### src/rtl/div_operand_queue.sv
// Operand FIFO and registered response stage around a combinational 16/8 divider.
// Optional saturating divide-by-zero counter: define DIVQ_ERR_CNT_EN.
module div_operand_queue #(
   parameter int DEPTH = 4,
   parameter int PTR_W = 2
) (
   input  logic             clk,
   input  logic             rst_n,
   input  logic             in_valid,
   output logic             in_ready,
   input  logic [15:0]      in_a,
   input  logic [7:0]       in_b,
   output logic [15:0]      div_a,
   output logic [7:0]       div_b,
   input  logic [15:0]      div_result,
   input  logic [15:0]      div_odd,
   output logic             out_valid,
   input  logic             out_ready,
   output logic [15:0]      out_result,
   output logic [15:0]      out_odd,
   output logic             out_divzero,
   output logic [PTR_W:0]   count
`ifdef DIVQ_ERR_CNT_EN
   ,
   output logic [7:0]       err_cnt
`endif
);

   localparam logic [PTR_W:0] FULL_CNT = (PTR_W + 1)'(DEPTH);

   logic [15:0]    r_mem_a [DEPTH];
   logic [7:0]     r_mem_b [DEPTH];
   logic [PTR_W-1:0] r_wr_ptr;
   logic [PTR_W-1:0] r_rd_ptr;
   logic [PTR_W:0] r_count;
   logic           r_out_valid;
   logic [15:0]    r_out_result;
   logic [15:0]    r_out_odd;
   logic           r_out_divzero;

   logic           w_in_ready;
   logic           w_not_empty;
   logic           w_push;
   logic           w_load;
   logic [15:0]    w_head_a;
   logic [7:0]     w_head_b;

   // Handshake decode; in_ready depends only on registered occupancy.
   always_comb begin
      w_in_ready  = (r_count != FULL_CNT);
      w_not_empty = (r_count != '0);
      w_push      = in_valid && w_in_ready;
      w_load      = w_not_empty && (!r_out_valid || out_ready);
      w_head_a    = w_not_empty ? r_mem_a[r_rd_ptr] : 16'd0;
      w_head_b    = w_not_empty ? r_mem_b[r_rd_ptr] : 8'd0;
   end

   // Operand storage written at the tail.
   always_ff @(posedge clk or negedge rst_n) begin
      if (!rst_n) begin
         for (int i = 0; i < DEPTH; i++) begin
            r_mem_a[i] <= '0;
            r_mem_b[i] <= '0;
         end
      end else if (w_push) begin
         r_mem_a[r_wr_ptr] <= in_a;
         r_mem_b[r_wr_ptr] <= in_b;
      end
   end

   // Pointers wrap naturally; count separates full from empty.
   always_ff @(posedge clk or negedge rst_n) begin
      if (!rst_n) begin
         r_wr_ptr <= '0;
         r_rd_ptr <= '0;
         r_count  <= '0;
      end else begin
         if (w_push) r_wr_ptr <= r_wr_ptr + 1'b1;
         if (w_load) r_rd_ptr <= r_rd_ptr + 1'b1;
         if (w_push && !w_load)
            r_count <= r_count + 1'b1;
         else if (!w_push && w_load)
            r_count <= r_count - 1'b1;
      end
   end

   // Response register captures divider outputs for the popped head.
   always_ff @(posedge clk or negedge rst_n) begin
      if (!rst_n) begin
         r_out_valid   <= 1'b0;
         r_out_result  <= '0;
         r_out_odd     <= '0;
         r_out_divzero <= 1'b0;
      end else if (w_load) begin
         r_out_valid   <= 1'b1;
         r_out_result  <= div_result;
         r_out_odd     <= div_odd;
         r_out_divzero <= (w_head_b == 8'd0);
      end else if (r_out_valid && out_ready) begin
         r_out_valid   <= 1'b0;
      end
   end

`ifdef DIVQ_ERR_CNT_EN
   logic [7:0] r_err_cnt;

   // Saturating count of responses produced from a zero divisor.
   always_ff @(posedge clk or negedge rst_n) begin
      if (!rst_n)
         r_err_cnt <= '0;
      else if (w_load && (w_head_b == 8'd0) && (r_err_cnt != 8'hFF))
         r_err_cnt <= r_err_cnt + 8'd1;
   end

   assign err_cnt = r_err_cnt;
`endif

   assign in_ready    = w_in_ready;
   assign div_a       = w_head_a;
   assign div_b       = w_head_b;
   assign out_valid   = r_out_valid;
   assign out_result  = r_out_result;
   assign out_odd     = r_out_odd;
   assign out_divzero = r_out_divzero;
   assign count       = r_count;

endmodule

### config.mk
export PLATFORM = ihp-sg13g2
export DESIGN_NAME = div_operand_queue
export DESIGN_NICKNAME = d
export VERILOG_FILES = /design/src/rtl/div_operand_queue.sv
export SDC_FILE = /design/constraint.sdc
export NUM_CORES = 1
export LEC_CHECK = 0
export BUFFER_PORTS_ARGS = -buffer_cell sg13g2_buf_2
export CORE_ASPECT_RATIO = 0.9
export CORE_MARGIN = 22
export CORE_UTILIZATION = 47
export CTS_CLUSTER_SIZE = 6
export DETAILED_ROUTE_END_ITERATION = 16
export PLACE_DENSITY = 0.8
export REMOVE_ABC_BUFFERS = 1
export SLEW_MARGIN = 20
export SYNTH_ARGS = -nofsm -noshare
export SYNTH_HDL_FRONTEND = slang
export SYNTH_SLANG_ARGS = --single-unit
### constraint.sdc
create_clock -name clk -period 1.4 [get_ports clk]
set_input_delay 0.07 -clock clk [delete_from_list [all_inputs] [get_ports clk]]
set_output_delay 0.07 -clock clk [all_outputs]
set_load 0.01 [all_outputs]
==> impl_results.md <==
- Clock-pin slew on the worst setup and hold paths: 0.03 ns
- Final setup vio count: 0
- Rel. slew slack: 89.43%
- Final Hold Viols: 0
- Clock Latency Late Sink: 0.37 ns
- PD cells: 1280 nW/um2
- Distinct cells, synth: 27
- Row Count: 38
- Leak pwr: 679.1 nW
- Total length of routed Metal3 wires: 11070 um
- Clock tree from TritonCTS: built
- Critical-path top delay cell: mux4_1
- Max-fanout violation count: 1
- TritonCTS Sinks: 137
- Largest net degree at the start of global routing: 17
- Clock buffer depth: 3
- Worst-path cell chain: buf_2 -> mux4_1 -> nor2b_1 -> buf_2
- CP delay by family, top: buffers and inverters
- Die Width: 205.5 um
- Global-route wire length before repair: 34940 um
- # IOs: 122
- Pins Over Slew Limit: 0
- Most frequent cells in the layout: 135 x dfrbpq_1, 135 x buf_2, 124 x mux2_1
- Post-Layout Cell Count: 646
- TritonRoute pass-1 iters: 4
- Setup Skew: 0.007736 ns
- Synth area leaders: dfrbpq_1 61%, mux2_1 20%, mux4_1 8.3%, nor2b_1 2.1%, buf_8 1.7%
- Root buf cell: buf_8
- Peak VDD IR: 17150 uV
- Worst path required time: 1.33 ns
- Arrival @ worst endpoint: 1.26 ns
- Share of cells above drive strength 1: 32.66%
- Number of global-route vias before repair: 4585
- CP endpoint kind: output pin
- Antenna viol nets, final: 0
- # diodes: 0
- Initial Util: 47.63%
- Total congestion overflow: 0
- Outcome: complete, but fails checks
- Die Height: 189.4 um
- Final worst path period share: 94.95%
- Global placer's final weighted congestion: 0.5880
- Nets: 699
- Fin Hold WS: 0.2621 ns
- Vias per std cell: 6.156
- Iter 0 DRT Violations: 171
- Dpl hpwl: 15890 um
- Worst Max-Slew Pin Slew: 0.2649 ns
- CP Launch Type: flop
- FF+latch count, synth: 137
- Routed len/inst: 36.26 um
- Yosys top cell area share: 60.82%
- Fmax: 752.3 MHz
- Metal4 WL post-DR: 506 um
- Violated checks: max-fanout violations
- Avg Inst Size Synth: 29.58 um2
- Tap Cells: 0
- CTS Buf Count: 49
- Die footprint: 38920 um2
- Crit-path max cell delay: 0.27 ns
- Most used cell, CP: buf_2
- Buf+Inv Stages, Crit Path: 2
- Max-cap violations: 0
- Max FO, Critical Path: 5
- Antenna violations before repair: 0
- Register area share after synthesis: 60.82%
- I/O Buffers: 121
- Overall routed net length: 23420 um
- Yosys warns: 1
- Cell Area, Synth: 11040 um2
- Vias: 3977
- Htree depth: 5
- Area of the core: 23170 um2
- Drt drc: 0
- Global Route Usage Sum: 8.018%
- Multi-input logic area: 3828 um2
- RSZ-0062 raised after global routing: no
- Routed Metal2 length: 11850 um
- Min-delay worst type: primary input to flop
- Reg area: 6715 um2
- Most area-hungry cell type in the Yosys netlist: dfrbpq_1
- Total Power: 18.96 mW
- Cell count after synthesis: 373
- Placed Cells: 526
- Type of the worst setup path: flop to output pin
- Filler cells: 995
- Area Overhead vs Synth: 34.22%
- Post-route minimum period: 1.329 ns
per-stage QoR:
step	TNS, ns	setup slack, ns	utilization (%)	cell area [um2]
floorplan	-49.56	-1.033	-	10540
global placement	0	0.08800	52.66	12200
CTS	-0.3720	-0.04308	63.66	14750
global route	0	0.002346	63.93	14810
finish	0	0.07072	63.93	14810
detailed placement	0	0.02992	52.66	12200
flip-flops by register name, summed over array words and instances (netlist names):
register	flops
r_mem_a	64
r_mem_b	32
out_odd	16
out_result	16
count	3
r_rd_ptr	2
r_wr_ptr	2
out_divzero	1
out_valid	1
cells by family after synthesis:
kind of cell              after synthesis  share of synthesized area [%]
AOI/OAI and AO/OA                       3                         0.2960
xor gates and xnor gates                8                          1.052
buffers and inverters                  27                          4.554
DFF                                   137                          60.82
muxes                                 152                          29.40
and+or+nand+nor                        46                          3.880
routing by layer:
metal / vias to the layer above / track usage, % / share of wire (%)
Metal5: - / 0 / 0
Metal2: 1911 / 18.30 / 51
Metal4: 0 / 0.7371 / 2.2
Metal3: 44 / 13.59 / 47
Metal1: 2022 / - / -
repair_timing:
item / CTS / global route
endpoints found under the setup margin: 20 / 67
resized for setup: 8 / 8
pin swaps: 0 / 2
setup buffers: 0 / 3
hold endpoints to repair: 133 / 0
hold buffers: 59 / 0
synth_stat cells:
master,instances
a21oi_2,1
buf_1,2
buf_16,3
buf_2,4
buf_4,8
buf_8,8
dfrbpq_1,137
inv_1,2
mux2_1,124
mux2_2,4
mux4_1,24
nand2_1,4
nand2_2,1
nand2b_1,2
nand2b_2,1
nand3_1,4
nand3b_1,1
nand4_1,1
nor2_1,1
nor2_2,2
nor2b_1,25
nor3_1,1
nor4_1,2
o21ai_1,2
or2_1,1
xnor2_1,4
xor2_1,4
worst paths after layout:
check                                        start                    endpoint  slack, ns  cells after the start
min in group asynchronous                    rst_n     r_mem_a[62]$_DFFE_PN0P_       0.32                      2
min reg2reg                r_mem_b[14]$_DFFE_PN0P_     r_mem_b[14]$_DFFE_PN0P_       0.31                      1
max                        r_rd_ptr[0]$_DFFE_PN0P_                    div_b[0]       0.07                      4
max reg2reg                   count[0]$_DFFE_PN0P_     r_mem_a[41]$_DFFE_PN0P_       0.11                      6
max in group asynchronous                    rst_n     r_mem_a[53]$_DFFE_PN0P_       0.51                      5
min                                 div_result[10]  out_result[10]$_DFFE_PN0P_       0.26                      3
layout make-up:
| cell class | instances | share of cell area (%) |
|---|---|---|
| flip-flops and latches | 137 | 45.34 |
| multi-input cells | 209 | 25.85 |
| repair buffers | 240 | 18.25 |
| clock buffers | 49 | 10.16 |
| clock inverters | 9 | 0.3308 |
| inverters | 2 | 0.07350 |
where the power goes:
part,switching [mW],total (mW),internal (mW)
Clock,1.44,4.85,3.40
Sequential,0.752,8.66,7.91
Combinational,2.09,5.46,3.37
worst min-delay path, cell delays in order:
cell,delay [ns]
dlygate4sd3_1,0.35
buf_2,0.07
mux2_1,0.08
(Power assumes the default switching activity.)
